**config.mk**
```make
export PLATFORM = asap7
export DESIGN_NAME = switch_debounce_flat
export DESIGN_NICKNAME = d
export VERILOG_FILES = /design/src/rtl/switch_debounce_pkg.sv /design/src/rtl/switch_debounce_if.sv /design/src/rtl/switch_debounce_bit.sv /design/src/rtl/switch_debounce.sv /design/src/flat_wrapper.sv
export SDC_FILE = /design/constraint.sdc
export NUM_CORES = 1
export LEC_CHECK = 0
export BUFFER_PORTS_ARGS = -buffer_cell BUFx2_ASAP7_75t_R
export CAP_MARGIN = 20
export CORE_ASPECT_RATIO = 1.5
export CORE_MARGIN = 1.5
export CORE_UTILIZATION = 55
export CORNER = BC
export CTS_CLUSTER_DIAMETER = 30
export CTS_CLUSTER_SIZE = 40
export DETAILED_ROUTE_END_ITERATION = 16
export MAX_ROUTING_LAYER = M5
export PLACE_DENSITY = 0.74
export RECOVER_POWER = 50
export SYNTH_ARGS = -nofsm -noshare
export SYNTH_HDL_FRONTEND = slang
export SYNTH_SLANG_ARGS = --single-unit
```
**constraint.sdc**
```tcl
# times in ps, capacitances in fF
create_clock -name clk -period 230 [get_ports clk]
set_input_delay 0 -clock clk [delete_from_list [all_inputs] [get_ports clk]]
set_output_delay 0 -clock clk [all_outputs]
set_load 1 [all_outputs]
```
**src/rtl/switch_debounce_pkg.sv**
```systemverilog
// ---------------------------------------------------------------------------
// switch_pkg : shared constants and types for the switch debounce slice
// Rev 1.0
// ---------------------------------------------------------------------------
`default_nettype none

package switch_pkg;
  localparam int NUM_SW           = 4;
  localparam int DEBOUNCE_DEFAULT = 50000;
  localparam int CNT_W_DEFAULT    = 16;

  typedef logic [NUM_SW-1:0] sw_vec_t;
endpackage

`default_nettype wire

```
**src/rtl/switch_debounce_if.sv**
```systemverilog
// ---------------------------------------------------------------------------
// switch_debounce_if : raw switch inputs and conditioned A-D levels
// Optional pulses under DEBOUNCE_PULSE_EN.  Rev 1.0
// ---------------------------------------------------------------------------
`default_nettype none

interface switch_debounce_if;
  import switch_pkg::*;

  sw_vec_t sw_raw;
  logic    A;
  logic    B;
  logic    C;
  logic    D;
`ifdef DEBOUNCE_PULSE_EN
  sw_vec_t rise;
  sw_vec_t fall;
`endif

  modport master (
    output sw_raw,
    input  A, B, C, D
`ifdef DEBOUNCE_PULSE_EN
    , input rise, fall
`endif
  );

  modport slave (
    input  sw_raw,
    output A, B, C, D
`ifdef DEBOUNCE_PULSE_EN
    , output rise, fall
`endif
  );
endinterface

`default_nettype wire

```
**src/rtl/switch_debounce_bit.sv**
```systemverilog
// ---------------------------------------------------------------------------
// debounce_bit : one channel - 2-flop synchroniser, stability counter, level
// Edge pulses present only with DEBOUNCE_PULSE_EN.  Rev 1.0
// ---------------------------------------------------------------------------
`default_nettype none

module debounce_bit #(
  parameter int DEBOUNCE_CYCLES = 50000,
  parameter int CNT_W           = 16
) (
  input  wire logic clk,
  input  wire logic rst_n,
  input  wire logic i_raw,
  output logic      o_q
`ifdef DEBOUNCE_PULSE_EN
  ,
  output logic      o_rise,
  output logic      o_fall
`endif
);

  logic             r_s1;
  logic             r_s2;
  logic             r_q;
  logic [CNT_W-1:0] r_cnt;
  logic             w_cnt_last;

  assign w_cnt_last = (r_cnt == CNT_W'(DEBOUNCE_CYCLES - 1));

  always_ff @(posedge clk) begin
    if (!rst_n) begin
      r_s1  <= 1'b0;
      r_s2  <= 1'b0;
      r_q   <= 1'b0;
      r_cnt <= '0;
    end else begin
      r_s1 <= i_raw;
      r_s2 <= r_s1;
      // Any agreement with the held level restarts the stability window.
      if (r_s2 == r_q) begin
        r_cnt <= '0;
      end else if (w_cnt_last) begin
        r_q   <= r_s2;
        r_cnt <= '0;
      end else begin
        r_cnt <= r_cnt + 1'b1;
      end
    end
  end

  assign o_q = r_q;

`ifdef DEBOUNCE_PULSE_EN
  logic r_q_d;

  always_ff @(posedge clk) begin
    if (!rst_n) begin
      r_q_d <= 1'b0;
    end else begin
      r_q_d <= r_q;
    end
  end

  assign o_rise = r_q & ~r_q_d;
  assign o_fall = ~r_q & r_q_d;
`endif

endmodule

`default_nettype wire

```
**src/rtl/switch_debounce.sv**
```systemverilog
// ---------------------------------------------------------------------------
// switch_debounce : four independent debounce channels driving A-D
// Optional rise/fall pulses with DEBOUNCE_PULSE_EN.  Rev 1.0
// ---------------------------------------------------------------------------
`default_nettype none

module switch_debounce
  import switch_pkg::*;
#(
  parameter int DEBOUNCE_CYCLES = DEBOUNCE_DEFAULT,
  parameter int CNT_W           = CNT_W_DEFAULT
) (
  input  wire logic         clk,
  input  wire logic         rst_n,
  switch_debounce_if.slave  bus
);

  sw_vec_t w_q;
`ifdef DEBOUNCE_PULSE_EN
  sw_vec_t w_rise;
  sw_vec_t w_fall;
`endif

  generate
    for (genvar i = 0; i < NUM_SW; i++) begin : g_ch
      debounce_bit #(
        .DEBOUNCE_CYCLES (DEBOUNCE_CYCLES),
        .CNT_W           (CNT_W)
      ) u_bit (
        .clk    (clk),
        .rst_n  (rst_n),
        .i_raw  (bus.sw_raw[i]),
        .o_q    (w_q[i])
`ifdef DEBOUNCE_PULSE_EN
        ,
        .o_rise (w_rise[i]),
        .o_fall (w_fall[i])
`endif
      );
    end
  endgenerate

  assign bus.A = w_q[0];
  assign bus.B = w_q[1];
  assign bus.C = w_q[2];
  assign bus.D = w_q[3];

`ifdef DEBOUNCE_PULSE_EN
  assign bus.rise = w_rise;
  assign bus.fall = w_fall;
`endif

endmodule

`default_nettype wire

```
**src/flat_wrapper.sv**
```systemverilog
// flat-port wrapper written by rule: the top's interface ports become plain ports
module switch_debounce_flat import switch_pkg::*;
#(
  parameter int DEBOUNCE_CYCLES = DEBOUNCE_DEFAULT,
  parameter int CNT_W           = CNT_W_DEFAULT
)
  (clk, rst_n, bus_sw_raw, bus_A, bus_B, bus_C, bus_D);
  switch_debounce_if bus_i ();
  input  wire logic clk;
  input  wire logic rst_n;
  input wire logic [$bits(bus_i.sw_raw)-1:0] bus_sw_raw;
  output wire logic [$bits(bus_i.A)-1:0] bus_A;
  output wire logic [$bits(bus_i.B)-1:0] bus_B;
  output wire logic [$bits(bus_i.C)-1:0] bus_C;
  output wire logic [$bits(bus_i.D)-1:0] bus_D;
  assign bus_i.sw_raw = bus_sw_raw;
  assign bus_A = bus_i.A;
  assign bus_B = bus_i.B;
  assign bus_C = bus_i.C;
  assign bus_D = bus_i.D;
  switch_debounce #(.DEBOUNCE_CYCLES(DEBOUNCE_CYCLES), .CNT_W(CNT_W)) u_core (.clk(clk), .rst_n(rst_n), .bus(bus_i));
endmodule
```
After elaboration in Yosys (flattened, before gate mapping)

Cells that the tools add are included.

Shifts and indexed selects: 0
Div/mod/pow operators: 0
Bitwise logic cells: 5
$lt $le $gt $ge: 0
Multiplexer cells: 0
Reduce and logical (&&, ||, !) cells: 8
Add/subtract/negate cells: 4
Multipliers: 0
Eq/ne operators: 8

Operators by type and width:

| kind                  | number |
|---|---|
| $add 16x1->16 const B | 4 |
| $eq 16x16->1 const B  | 4 |
| $reduce_or 3->1       | 4 |
| $reduce_and 2->1      | 4 |
| $not 1->1             | 5 |
| $eq 1x1->1            | 4 |

Memories: 0
Word-level logic and storage cells: 41
Bits in latches: 0
Bits in writable memories: 0
Input bits: 6
Bits in read-only memories: 0
Flip-flop bits (word level): 76

Longest topological paths before layout

Gate-level depths: netlist of the first run.

Depth in word-level cells: 3
Gate-level depth with buffers: 6

Hierarchy

From an unflattened synthesis of the first run, not the netlist that was laid out.

Cell total of the unflattened synthesis: 376
Area total of the unflattened synthesis: 52.196 um^2

Modules (own cells, without submodules):

| module       | area each (um^2) | cells each | instances |
|---|---|---|---|
| debounce_bit | 13.049           | 94         | 4 |

Least setup slack after synthesis of the first run

Ideal clock, no wire load.

Kind: register to register
From: reg u_core.g_ch[0].u_bit.r_cnt[0]
To: reg u_core.g_ch[0].u_bit.r_cnt[14]
Slack: 33.5 ps
Buffers on the path: 2
Required time: 219.9 ps
Data arrival time: 186.5 ps
Cell stages (with the launch flop): 7
Setup time: 10.1 ps
Cells stage by stage: DFFHQNx1 -> OR4x1 -> BUFx6f -> OR4x1 -> OA21x2 -> BUFx6f -> OA211x2

Longest elaborated chain between the ends: 2
Elaborated cells on any way between the ends: 3
Those cells by class: 1 x add/sub; 1 x eq/ne; 1 x reduce/logical

Ends and longest elaborated chain:

| what                                                                  | RTL line                  | source |
|---|---|---|
| start: declaration                                                    | switch_debounce_bit.sv:25 | `logic [CNT_W-1:0] r_cnt;` |
| start signal: assignment                                              | switch_debounce_bit.sv:46 | `r_cnt <= r_cnt + 1'b1;` |
| parallel branches: the longest is 2 deep, another holds $add 16x1->16 | -                         |  |

Parallel ways; which one is timed is not known.
A chain may end at the register's enable or synchronous reset.

Final worst setup path of the first run

From: reg u_core.g_ch[1].u_bit.r_cnt[0]
To: reg u_core.g_ch[1].u_bit.r_cnt[12]

Longest elaborated chain between the ends: 2
Elaborated cells on any way between the ends: 3
Those cells by class: 1 x add/sub; 1 x eq/ne; 1 x reduce/logical

Ends and longest elaborated chain:

| what                                                                  | RTL line |
|---|---|
| start: declaration                                                    | switch_debounce_bit.sv:25 |
| start signal: assignment                                              | switch_debounce_bit.sv:46 |
| parallel branches: the longest is 2 deep, another holds $add 16x1->16 | - |

Parallel ways; which one is timed is not known.

==> results.txt, run 1 <==
----------------------------------------------------
[Final layout]
  Count of inserted antenna diode cells ... 0
  Final Net Count ... 391
  Synth-to-layout area growth ... 10.6%
  Fraction of final layout cells sized beyond drive strength 1 ... 30.5%

[Clock network]
  Total number of H-tree levels ... 3
  Sink count of the clock tree ... 76
  Num CTS Buffers ... 9
  Clock root buffer ... BUFx4_ASAP7_75t_R
  Post-CTS Setup Bufs ... 0
  Longest Clk Path Bufs ... 2
  CTS tree ... done
  Insertion delay of the later-clocked pin in the worst-skew pair ... 46 ps
  Clock transition at the registers of the reported paths ... 17 ps

[Placement]
  Half-perimeter wire length after placement ... 485 um
  Pre-CTS worst setup slack ... 29.7 ps
  Buffers on Ports ... 9
  Final weighted congestion of routability-driven global placement ... 0.541

[Detailed routing]
  Mean number of vias per cell ... 6.29
  Antenna-violating nets left ... 0
  Total Wirelength ... 708 um
  Vias post-DR ... 2981
  Number of remaining DRC errors ... 0
  Average routed wire per standard cell ... 1.49 um
  First-pass detailed-route iteration total ... 4
  Violation count after the first detailed-route iteration ... 108

[STA]
  Final worst path period need ... 200 ps
  Maximum operating frequency ... 5000 MHz
  RSZ-0062 raised after global routing ... no
  Final setup TNS ... 0 ps
  Actual transition at the worst max-transition pin ... 50.2 ps
  PnR worst setup slack ... 30.2 ps
  Final setup vio count ... 0
  Final clock skew ... 2.61 ps
  Worst rel slew slack ... 84.3%
  Crit share post-route ... 86.9%
  Final slew viol count ... 0
  Count of endpoints failing hold in the final timing report ... 0

[Synth]
  Fraction of registers with async set or reset after synthesis ... 0%
  Synthesized flop and latch total ... 76
  Synthesized area per cell ... 0.138 sq um
  Syn_nets ... 365
  Library cell with the highest instance count after synthesis ... DFFHQNx1_ASAP7_75t_R
  Yosys cell types ... 23
  Most area-consuming cells after synthesis ... DFFHQNx1_ASAP7_75t_R, AND3x1_ASAP7_75t_R, OAI21x1_ASAP7_75t_R
  Synthesized area ... 49.4 sq um
  Yosys top cell area share ... 44.8%
  Synthesized instance count ... 359
  Ranking of synthesized cells by instance count ... DFFHQNx1_ASAP7_75t_R, AND3x1_ASAP7_75t_R, INVx1_ASAP7_75t_R
  Post-synth top area cell ... DFFHQNx1_ASAP7_75t_R
  Sequential area share after synthesis ... 44.8%
  Synth warnings ... 1
  Dominant register cell in the synthesized netlist ... DFFHQNx1_ASAP7_75t_R

[Floorplan]
  Height of the chip ... 14.6 um
  Number of standard-cell rows in the floorplan ... 42
  Total die area ... 157 sq um
  Overall die width ... 10.7 um
  IO Count ... 10
  Starting Density ... 56.4%
  Placeable core area ... 87.6 sq um

[GRT]
  Largest net degree at the start of global routing ... 16
  Residual overflow from global routing ... 0
  Total routing resource utilization after global routing ... 7.71%
  First-pass GRT wire length ... 1230 um
  Via count of the first global-routing pass ... 3021

[Power]
  Total leakage power ... 0.0321 uW
  Highest ir drop seen on vdd ... 0.00471 V
  Power density of the placed cells ... 16100 nW/um^2

[Run]
  Max Cap Viol ... 0

[Worst setup path]
  Data arrival time of the critical path ... 244 ps
  Register-to-Register Setup Slack ... 30 ps
  Critical path class ... flip-flop to flip-flop
  Kind of end point of the critical path ... flip-flop
  Worst Setup Start Kind ... flip-flop
  Maximum net fanout on the critical path ... 12
  Required time of the worst setup path ... 275 ps

[Status]
  Outcome ... finished clean

[Worst hold path]
  Path category of the worst min-delay check ... primary input to flip-flop

----------------------------------------------------
==> cell usage in the layout, fill, tap and decap left out <==
master and instances:
BUFx4_ASAP7_75t_R 9, DFFHQNx1_ASAP7_75t_R 76, BUFx4f_ASAP7_75t_R 1, OA21x2_ASAP7_75t_R 4
BUFx2_ASAP7_75t_R 34, AO21x1_ASAP7_75t_R 4, NOR3x1_ASAP7_75t_R 5, XOR2x2_ASAP7_75t_R 13
AND4x1_ASAP7_75t_R 2, NAND2x1_ASAP7_75t_R 28, OA211x2_ASAP7_75t_R 10, XNOR2x2_ASAP7_75t_R 5
BUFx24_ASAP7_75t_R 1, AND2x2_ASAP7_75t_R 24, OR3x1_ASAP7_75t_R 26, OA31x2_ASAP7_75t_R 4
AO31x2_ASAP7_75t_R 1, BUFx3_ASAP7_75t_R 3, OAI21x1_ASAP7_75t_R 22, INVx1_ASAP7_75t_R 31
OR4x1_ASAP7_75t_R 23, OR2x2_ASAP7_75t_R 10, NOR2x1_ASAP7_75t_R 3, OR5x1_ASAP7_75t_R 7
AND3x1_ASAP7_75t_R 44
==> power breakdown <==
part | internal (uW) | switching, uW | leakage, uW
combinational | 13.0 | 9.57 | 0.0181
clock | 189 | 167 | 0.00145
sequential | 499 | 2.56 | 0.0125
==> timing repair <==
item                       CTS  global route
gates resized for setup      0             0
setup endpoints to repair    0             0
hold buffers                17             0
hold endpoints to repair    18             0
==> path summary, 6_finish.rpt <==
path                                  from                              to  depth (start not counted)
max          u_core.g_ch[1].u_bit.r_cnt[0]  u_core.g_ch[1].u_bit.r_cnt[12]                          4
min                          bus_sw_raw[0]       u_core.g_ch[0].u_bit.r_s1                          5
max reg2reg  u_core.g_ch[1].u_bit.r_cnt[0]  u_core.g_ch[1].u_bit.r_cnt[12]                          4
min reg2reg      u_core.g_ch[0].u_bit.r_s1       u_core.g_ch[0].u_bit.r_s2                          2
==> cell families after synthesis <==
logic type | Yosys count | share of synthesized area [%]
AOI/OAI and AO/OA | 45 | 11.3
xor gates and xnor gates | 18 | 5.84
buffers and inverters | 48 | 5.66
DFF | 76 | 44.8
and+or+nand+nor | 172 | 32.3
==> critical path, cell delays in order, from the launching register on <==
cell,delay (ps)
DFFHQNx1_ASAP7_75t_R,52
OR4x1_ASAP7_75t_R,36
OR5x1_ASAP7_75t_R,42
OA21x2_ASAP7_75t_R,30
OA211x2_ASAP7_75t_R,34
==> cell type report <==
class / instances / area [sq um]
multi-input cells: 235 / 24.5
inverters: 31 / 1.36
repair buffers: 32 / 2.38
flip-flops and latches: 76 / 22.2
fillers: 453 / 32.9
clock buffers: 16 / 1.84
well taps: 84 / 2.45
==> state kept, by name, summed over array words and instances (netlist names) <==
signal	flops
u_core.g_ch.u_bit.o_q	4
u_core.g_ch.u_bit.r_s1	4
u_core.g_ch.u_bit.r_s2	4
u_core.g_ch.u_bit.r_cnt	64
==> metal layers <==
metal / share of wire, % / track usage [%] / wire (um) / vias up
M7: 0 / - / 0 / -
M6: 0 / - / 0 / 0
M2: 40 / 11.8 / 284 / 1600
M4: 4.7 / 1.50 / 33 / 13
M3: 52 / 12.7 / 371 / 78
M1: - / - / - / 1290
M5: 2.5 / 2.67 / 18 / 0
==> per-stage QoR <==
stage	hold WS, ps	std cells	instance area, sq um	total power (uW)	util (%)
after global placement	13.9	441	51.6	536	58.9
after global routing	1.53	474	54.6	897	62.4
after floorplan	2.15	359	49.4	534	-
after CTS	0.109	474	54.7	883	62.5
final	2.61	474	54.6	880	62.4
after detailed placement	14.0	441	51.6	536	58.9
No activity file was read; power rests on OpenSTA's default activity.
==> inputs of run 2 (changes only) <==
--- a/config.mk
+++ b/config.mk
@@ -5,9 +5,10 @@
 export SDC_FILE = /design/constraint.sdc
 export NUM_CORES = 1
 export LEC_CHECK = 0
+export ABC_AREA = 1
 export BUFFER_PORTS_ARGS = -buffer_cell BUFx2_ASAP7_75t_R
 export CAP_MARGIN = 20
-export CORE_ASPECT_RATIO = 1.5
+export CORE_ASPECT_RATIO = 1.1
 export CORE_MARGIN = 1.5
 export CORE_UTILIZATION = 55
 export CORNER = BC
==> run 2 against run 1 <==
Compared with the run above:
- combinational power rose by 18%
- critical path depth is 2 higher
- sequential cell count is the same
- cell count grew 26%
- wire length up 16%
- fmax shrank 1.0%
- area after synthesis rose by 26%
- register-to-register slack got worse by 2 ps
- clock skew up 0.27 ps
- critical path type unchanged
- utilization down 0.96 points
- count of clock-buffer cells in the layout is 2 lower
==> results.txt, run 2 <==
----------------------------------------------------
[STA]
  Final slew viol count ... 0
  RSZ-0062 raised after global routing ... no
  Maximum operating frequency ... 4950 MHz
  Final worst path period need ... 202 ps
  Final clock skew ... 2.89 ps
  Crit share post-route ... 87.8%
  Worst rel slew slack ... 58.7%
  Final setup vio count ... 0
  Count of endpoints failing hold in the final timing report ... 0
  Actual transition at the worst max-transition pin ... 132 ps
  Final setup TNS ... 0 ps

[Final layout]
  Filler instances ... 583
  Footprint of the flip-flops and latches ... 22.2 sq um
  Flip-flop count of the largest register, all copies and words added ... 64
  Area of the multi-input gates ... 35.5 sq um
  Fraction of final layout cells sized beyond drive strength 1 ... 23.7%
  Final Net Count ... 516
  Post-layout instance count excluding filler cells ... 595
  Count of inserted antenna diode cells ... 0
  Top register by number of flip-flops ... u_core.g_ch.u_bit.r_cnt
  Synth-to-layout area growth ... 7.76%
  Leading cell type in the layout, fill and taps excluded ... NOR2x1_ASAP7_75t_R
  Most frequent cells in the layout ... NOR2x1_ASAP7_75t_R, DFFHQNx1_ASAP7_75t_R, INVx1_ASAP7_75t_R

[Detailed routing]
  Total Wirelength ... 819 um
  Vias post-DR ... 3515
  Violation count after the first detailed-route iteration ... 50
  Length of routed M3 wiring ... 416 um
  Antenna-violating nets left ... 0
  Mean number of vias per cell ... 5.91
  M2 WL ... 350 um
  Number of remaining DRC errors ... 0
  Average routed wire per standard cell ... 1.38 um
  First-pass detailed-route iteration total ... 2
  M4 WL post-DR ... 34 um

[Synth]
  Post-synth top area cell ... DFFHQNx1_ASAP7_75t_R
  Library cell with the highest instance count after synthesis ... NOR2x1_ASAP7_75t_R
  Synthesized instance count ... 477
  Fraction of registers with async set or reset after synthesis ... 0%
  Ranking of synthesized cells by instance count ... NOR2x1_ASAP7_75t_R, DFFHQNx1_ASAP7_75t_R, INVx1_ASAP7_75t_R
  Syn_nets ... 483
  Dominant register cell in the synthesized netlist ... DFFHQNx1_ASAP7_75t_R
  Synth warnings ... 1
  Yosys top cell area share ... 35.6%
  Synthesized area ... 62.2 sq um
  Sequential area share after synthesis ... 35.6%
  Yosys cell types ... 27
  Synthesized area per cell ... 0.130 sq um
  Synthesized flop and latch total ... 76
  Most area-consuming cells after synthesis ... DFFHQNx1_ASAP7_75t_R, NOR2x1_ASAP7_75t_R, NAND2x1_ASAP7_75t_R

[Power]
  Combinational Power Share ... 3.0%
  Register share of total power ... 56.1%
  Switch Pwr ... 194 uW
  Overall power after layout ... 893 uW
  Highest ir drop seen on vdd ... 0.00589 V
  Pint ... 699 uW
  Switch share ... 21.7%
  Part of the total power dissipated in the clock network ... 41.0%
  Total leakage power ... 0.0386 uW
  Power density of the placed cells ... 13300 nW/um^2

[Worst setup path]
  Required time of the worst setup path ... 265 ps
  Worst path slowest cell ... DFFHQNx1_ASAP7_75t_R
  Maximum net fanout on the critical path ... 14
  Largest incremental delay on the critical path ... 50 ps
  Register-to-Register Path Depth ... 6
  Number of buffer and inverter instances along the worst setup path ... 0
  Critical Path, Cell by Cell ... NOR2x2 -> NAND2x1 -> NOR2x1 -> NAND3x2 -> NAND2x2 -> AOI21x1
  Critical path class ... flip-flop to flip-flop
  Data arrival time of the critical path ... 237 ps
  Number of cells on the critical path ... 6
  Register-to-Register Setup Slack ... 28 ps
  Crit path max-delay family ... simple AND/OR/NAND/NOR gates
  Kind of end point of the critical path ... flip-flop
  Worst Setup Start Kind ... flip-flop

[Worst hold path]
  Path category of the worst min-delay check ... primary input to flip-flop
  Instance count along the most critical hold path ... 5

[Placement]
  Count of placed standard cells including taps ... 560
  Final weighted congestion of routability-driven global placement ... 0.512
  Half-perimeter wire length after placement ... 614 um
  Buffers on Ports ... 9

[Floorplan]
  Placeable core area ... 109 sq um
  Total die area ... 186 sq um
  Starting Density ... 57.0%
  Overall die width ... 13.1 um
  IO Count ... 10
  Number of standard-cell rows in the floorplan ... 40
  Height of the chip ... 14.2 um

[Clock network]
  Sink count of the clock tree ... 76
  Longest Clk Path Bufs ... 2
  CTS tree ... done
  Num CTS Buffers ... 9
  Insertion delay of the later-clocked pin in the worst-skew pair ... 48 ps
  Total number of H-tree levels ... 3
  Number of gates given a new drive strength after cts ... 0
  Clock transition at the registers of the reported paths ... 18 ps
  Clock root buffer ... BUFx4_ASAP7_75t_R

[GRT]
  Largest net degree at the start of global routing ... 15
  Residual overflow from global routing ... 0
  First-pass GRT wire length ... 1460 um
  Total routing resource utilization after global routing ... 7.60%
  Via count of the first global-routing pass ... 3503

[Run]
  Max Cap Viol ... 0

[Status]
  Outcome ... finished clean

----------------------------------------------------
## run 2: cell type report
class                      count  share of cell area (%)
clock buffer                  14                    2.59
clock inverter                 2                   0.218
inverter                      69                    4.55
multi-input combinational    325                    52.9
sequential                    76                    33.1
tap                           80                    3.48
timing repair buffer          29                    3.15
## run 2: kinds of logic (layout without fill, tap and decap cells)
kind of cell	Yosys count	count (layout)	synth area share, %
buffers and inverters	76	114	6.64
DFF	76	76	35.6
xor gates and xnor gates	25	25	6.47
and+or+nand+nor	248	248	41.6
AOI/OAI and AO/OA	52	52	9.66
## run 2: repair_timing
action	CTS	global route
setup endpoints to repair	0	0
endpoints found under the hold margin	12	0
setup buffers	0	0
hold buffers	19	0
## run 2: final timing paths
| path | to | start |
|---|---|---|
| hold reg to reg | u_core.g_ch[1].u_bit.r_s2 | u_core.g_ch[1].u_bit.r_s1 |
| setup / recovery | u_core.g_ch[0].u_bit.r_cnt[12] | u_core.g_ch[0].u_bit.r_cnt[0] |
| setup reg to reg | u_core.g_ch[0].u_bit.r_cnt[12] | u_core.g_ch[0].u_bit.r_cnt[0] |
| hold / removal | u_core.g_ch[3].u_bit.r_s2 | rst_n |
## run 2: power groups by stage
stage,Combinational [uW],Sequential (uW),Clock (uW)
2_1_floorplan,19.3,519,0
3_3_place_gp,19.6,520,0
3_5_place_dp,19.7,520,0
4_1_cts,26.7,501,372
5_1_grt,27.9,500,388
6_report,26.6,501,366
## run 2: tightest hold or removal path, delay by kind of cell
kind	cells	cell delay [ps]
buffers and inverters	4	58
AND/OR/NAND/NOR	1	9
## run 2: per-stage QoR
step	instance area (sq um)	util [%]	hold WS [ps]	setup WS, ps
after floorplan	62.2	-	2.15	57.1
after global placement	64.2	58.9	13.9	39.6
after detailed placement	64.2	58.9	13.9	36.5
after CTS	67.4	61.8	7.14	36.9
after global routing	67.0	61.4	7.26	18.1
final	67.0	61.4	8.90	28.1
## run 2: metal layers
metal / global-route usage (%) / part of all wire, %
M2: 12.8 / 43
M3: 11.8 / 51
M4: 1.59 / 4.2
M5: 2.19 / 2.2
M6: - / 0
M7: - / 0
==> inputs of run 3 (changes only) <==
--- a/config.mk
+++ b/config.mk
@@ -7,7 +7,6 @@
 export LEC_CHECK = 0
 export ABC_AREA = 1
 export BUFFER_PORTS_ARGS = -buffer_cell BUFx2_ASAP7_75t_R
-export CAP_MARGIN = 20
 export CORE_ASPECT_RATIO = 1.1
 export CORE_MARGIN = 1.5
 export CORE_UTILIZATION = 55
@@ -20,4 +19,6 @@
 export RECOVER_POWER = 50
 export SYNTH_ARGS = -nofsm -noshare
 export SYNTH_HDL_FRONTEND = slang
+export SYNTH_HIERARCHICAL = 1
+export SYNTH_MINIMUM_KEEP_SIZE = 0
 export SYNTH_SLANG_ARGS = --single-unit
==> run 3 against run 2 <==
Compared with the run above:
- design area up 3.1%
- sequential share of layout area decreased by 0.98 points
- clock power decreased by 16%
- die area rose by 3.5%
- area after synthesis grew 4.5%
- count of clock-buffer cells in the layout unchanged
- worst setup slack improved by 3.9 ps
- fmax up 2.0%
- clock skew about the same
==> results.txt, run 3 <==
----------------------------------------------------
[Status]
  Outcome ... finished clean

[Floorplan]
  Starting Density ... 56.9%
  Height of the chip ... 14.4 um
  Overall die width ... 13.4 um
  IO Count ... 10
  Total die area ... 192 sq um
  Number of standard-cell rows in the floorplan ... 41
  Placeable core area ... 114 sq um

[Detailed routing]
  Mean number of vias per cell ... 5.88
  Violation count after the first detailed-route iteration ... 102
  Total Wirelength ... 873 um
  Vias post-DR ... 3630
  Average routed wire per standard cell ... 1.41 um
  Number of remaining DRC errors ... 0
  First-pass detailed-route iteration total ... 3
  Antenna-violating nets left ... 0

[Final layout]
  Synth-to-layout area growth ... 6.31%
  Leading cell type in the layout, fill and taps excluded ... NOR2x1_ASAP7_75t_R
  Final Net Count ... 537
  Top register by number of flip-flops ... u_core/g_ch.u_bit/r_cnt
  Most frequent cells in the layout ... NOR2x1_ASAP7_75t_R, DFFHQNx1_ASAP7_75t_R, NAND2x1_ASAP7_75t_R
  Flip-flop count of the largest register, all copies and words added ... 64
  Total non-filler cell area in the finished layout ... 69.1 sq um
  Count of inserted antenna diode cells ... 0
  Fraction of final layout cells sized beyond drive strength 1 ... 23.6%

[STA]
  Final worst path period need ... 198 ps
  Maximum operating frequency ... 5050 MHz
  Final setup vio count ... 0
  Actual transition at the worst max-transition pin ... 132 ps
  RSZ-0062 raised after global routing ... no
  Crit share post-route ... 86.1%
  Final clock skew ... 2.88 ps
  Worst rel slew slack ... 58.8%
  Count of endpoints failing hold in the final timing report ... 0
  Final slew viol count ... 0
  Final setup TNS ... 0 ps

[Synth]
  Sequential area share after synthesis ... 34.1%
  Yosys top cell area share ... 34.1%
  Fraction of registers with async set or reset after synthesis ... 0%
  Synth warnings ... 37
  Ranking of synthesized cells by instance count ... NOR2x1_ASAP7_75t_R, DFFHQNx1_ASAP7_75t_R, NAND2x1_ASAP7_75t_R
  Synthesized instance count ... 500
  Synthesized area ... 65.0 sq um
  Synthesized area per cell ... 0.130 sq um
  Synthesized flop and latch total ... 76
  Post-synth top area cell ... DFFHQNx1_ASAP7_75t_R
  Syn_nets ... 506
  Most area-consuming cells after synthesis ... DFFHQNx1_ASAP7_75t_R, NOR2x1_ASAP7_75t_R, NAND2x1_ASAP7_75t_R
  Library cell with the highest instance count after synthesis ... NOR2x1_ASAP7_75t_R
  Dominant register cell in the synthesized netlist ... DFFHQNx1_ASAP7_75t_R
  Yosys cell types ... 20

[Worst setup path]
  Maximum net fanout on the critical path ... 15
  Critical path class ... flip-flop to flip-flop
  Crit path max-delay family ... simple AND/OR/NAND/NOR gates
  Largest incremental delay on the critical path ... 50 ps
  Register-to-Register Path Depth ... 7
  Number of cells on the critical path ... 7
  Origin of the worst setup path ... u_core/g_ch[1].u_bit/r_cnt[0]
  Register-to-Register Setup Slack ... 32 ps
  Worst R2R End ... u_core/g_ch[1].u_bit/r_cnt[12]
  Required time of the worst setup path ... 265 ps
  RR Startpoint ... u_core/g_ch[1].u_bit/r_cnt[0]
  Critical path destination ... u_core/g_ch[1].u_bit/r_cnt[12]
  Worst path slowest cell ... DFFHQNx1_ASAP7_75t_R
  Kind of end point of the critical path ... flip-flop
  Number of buffer and inverter instances along the worst setup path ... 2
  Data arrival time of the critical path ... 233 ps
  Critical Path, Cell by Cell ... NOR2x2 -> NAND2x1 -> NOR2x1 -> INVx2 -> OAI21x1 -> BUFx2 -> AOI21x1
  Worst Setup Start Kind ... flip-flop

[Power]
  Part of the total power dissipated in the clock network ... 36.7%
  Register share of total power ... 60.0%
  Switch Pwr ... 186 uW
  Highest ir drop seen on vdd ... 0.00425 V
  Total leakage power ... 0.0391 uW
  Power density of the placed cells ... 12100 nW/um^2
  Combinational Power Share ... 3.3%
  Pint ... 650 uW
  Switch share ... 22.3%

[Placement]
  Final weighted congestion of routability-driven global placement ... 0.518
  Cell area after placement ... 66.5 sq um
  Half-perimeter wire length after placement ... 640 um
  Buffers on Ports ... 9

[Run]
  Max Cap Viol ... 0

[GRT]
  First-pass GRT wire length ... 1560 um
  Largest net degree at the start of global routing ... 16
  Residual overflow from global routing ... 0
  Total routing resource utilization after global routing ... 7.80%
  Via count of the first global-routing pass ... 3651

[Clock network]
  Sink count of the clock tree ... 76
  Number of gates given a new drive strength after cts ... 0
  Num CTS Buffers ... 9
  Longest Clk Path Bufs ... 2
  Total number of H-tree levels ... 3
  Clock root buffer ... BUFx4_ASAP7_75t_R
  Insertion delay of the later-clocked pin in the worst-skew pair ... 47 ps
  Clock transition at the registers of the reported paths ... 17 ps
  CTS tree ... done

[Worst hold path]
  Path category of the worst min-delay check ... primary input to flip-flop

----------------------------------------------------
[run 3: cell count changes in the layout (fill, tap and decap cells not counted), sizes merged, moves of 6 or more]
| cell | before | now |
|---|---|---|
| OA21 | 8 | 0 |
| AOI21 | 17 | 32 |
| OAI21 | 24 | 8 |
| INV | 71 | 53 |
| NOR2 | 96 | 136 |
| NAND2 | 66 | 60 |
| AO21 | 2 | 32 |
| XOR2 | 16 | 24 |
| AND3 | 23 | 12 |
| NOR3 | 7 | 0 |
[run 3: metal layers]
| layer | routed length [um] | track usage [%] | up-vias |
|---|---|---|---|
| M7 | 0 | - | - |
| M2 | 379 | 13.1 | 1929 |
| M1 | - | - | 1616 |
| M4 | 27 | 1.50 | 17 |
| M6 | 0 | - | 0 |
| M3 | 443 | 12.1 | 68 |
| M5 | 23 | 2.40 | 0 |
[run 3: worst min-delay path by stage]
stage / endpoint / depth (start not counted) / from / slack (ps)
6_report: u_core/g_ch[0].u_bit/r_s1 / 5 / rst_n / 9
5_1_grt: u_core/g_ch[0].u_bit/r_s1 / 5 / rst_n / 7
4_1_cts: u_core/g_ch[0].u_bit/r_s1 / 5 / rst_n / 6
3_5_place_dp: u_core/g_ch[3].u_bit/r_s1 / 2 / bus_sw_raw[3] / 14
3_3_place_gp: u_core/g_ch[2].u_bit/r_s1 / 2 / bus_sw_raw[2] / 14
2_1_floorplan: u_core/g_ch[0].u_bit/o_q / 2 / rst_n / -0.9
[run 3: power by group through the flow]
| stage | combinational [uW] | clock (uW) | sequential, uW |
|---|---|---|---|
| 3_3_place_gp | 20.0 | 0 | 520 |
| 3_5_place_dp | 20.1 | 0 | 520 |
| 5_1_grt | 28.7 | 328 | 501 |
| 2_1_floorplan | 18.1 | 0 | 519 |
| 4_1_cts | 27.1 | 314 | 501 |
| 6_report | 27.3 | 307 | 501 |
[run 3: cell families after synthesis]
| kind of cell | Yosys count | share of synthesized area [%] |
|---|---|---|
| XOR/XNOR | 32 | 7.90 |
| AO/OA/AOI/OAI | 72 | 11.5 |
| AND/OR/NAND/NOR | 256 | 39.8 |
| buffers and inverters | 64 | 6.73 |
| flip-flops | 76 | 34.1 |
[run 3: stage by stage]
stage	setup WS, ps	util (%)	power (uW)	instances	hold slack [ps]
3_5_place_dp	39.5	58.2	540	583	13.9
3_3_place_gp	42.1	58.2	540	583	13.8
2_1_floorplan	61.1	-	538	500	-0.934
5_1_grt	21.3	60.5	857	617	7.05
6_report	31.9	60.5	836	617	9.48
4_1_cts	35.9	60.8	842	617	6.16
[run 3: layout make-up]
type	count	area, sq um
multi-input combinational	360	38.1
fill	608	45.1
inverter	52	2.39
timing repair buffer	32	2.49
clock inverter	1	0.0729
tap	82	2.39
sequential	76	22.2
clock buffer	14	1.41
[run 3: tightest hold or removal path, delay by kind of cell]
kind,cells,cell delay (ps)
AND/OR/NAND/NOR,1,16
buffers and inverters,4,51
[run 3: repair_timing]
item / 4_1_cts / 5_1_grt
setup buffers: 0 / 0
hold buffers: 19 / 0
hold endpoints to repair: 12 / 0
endpoints found under the setup margin: 0 / 0
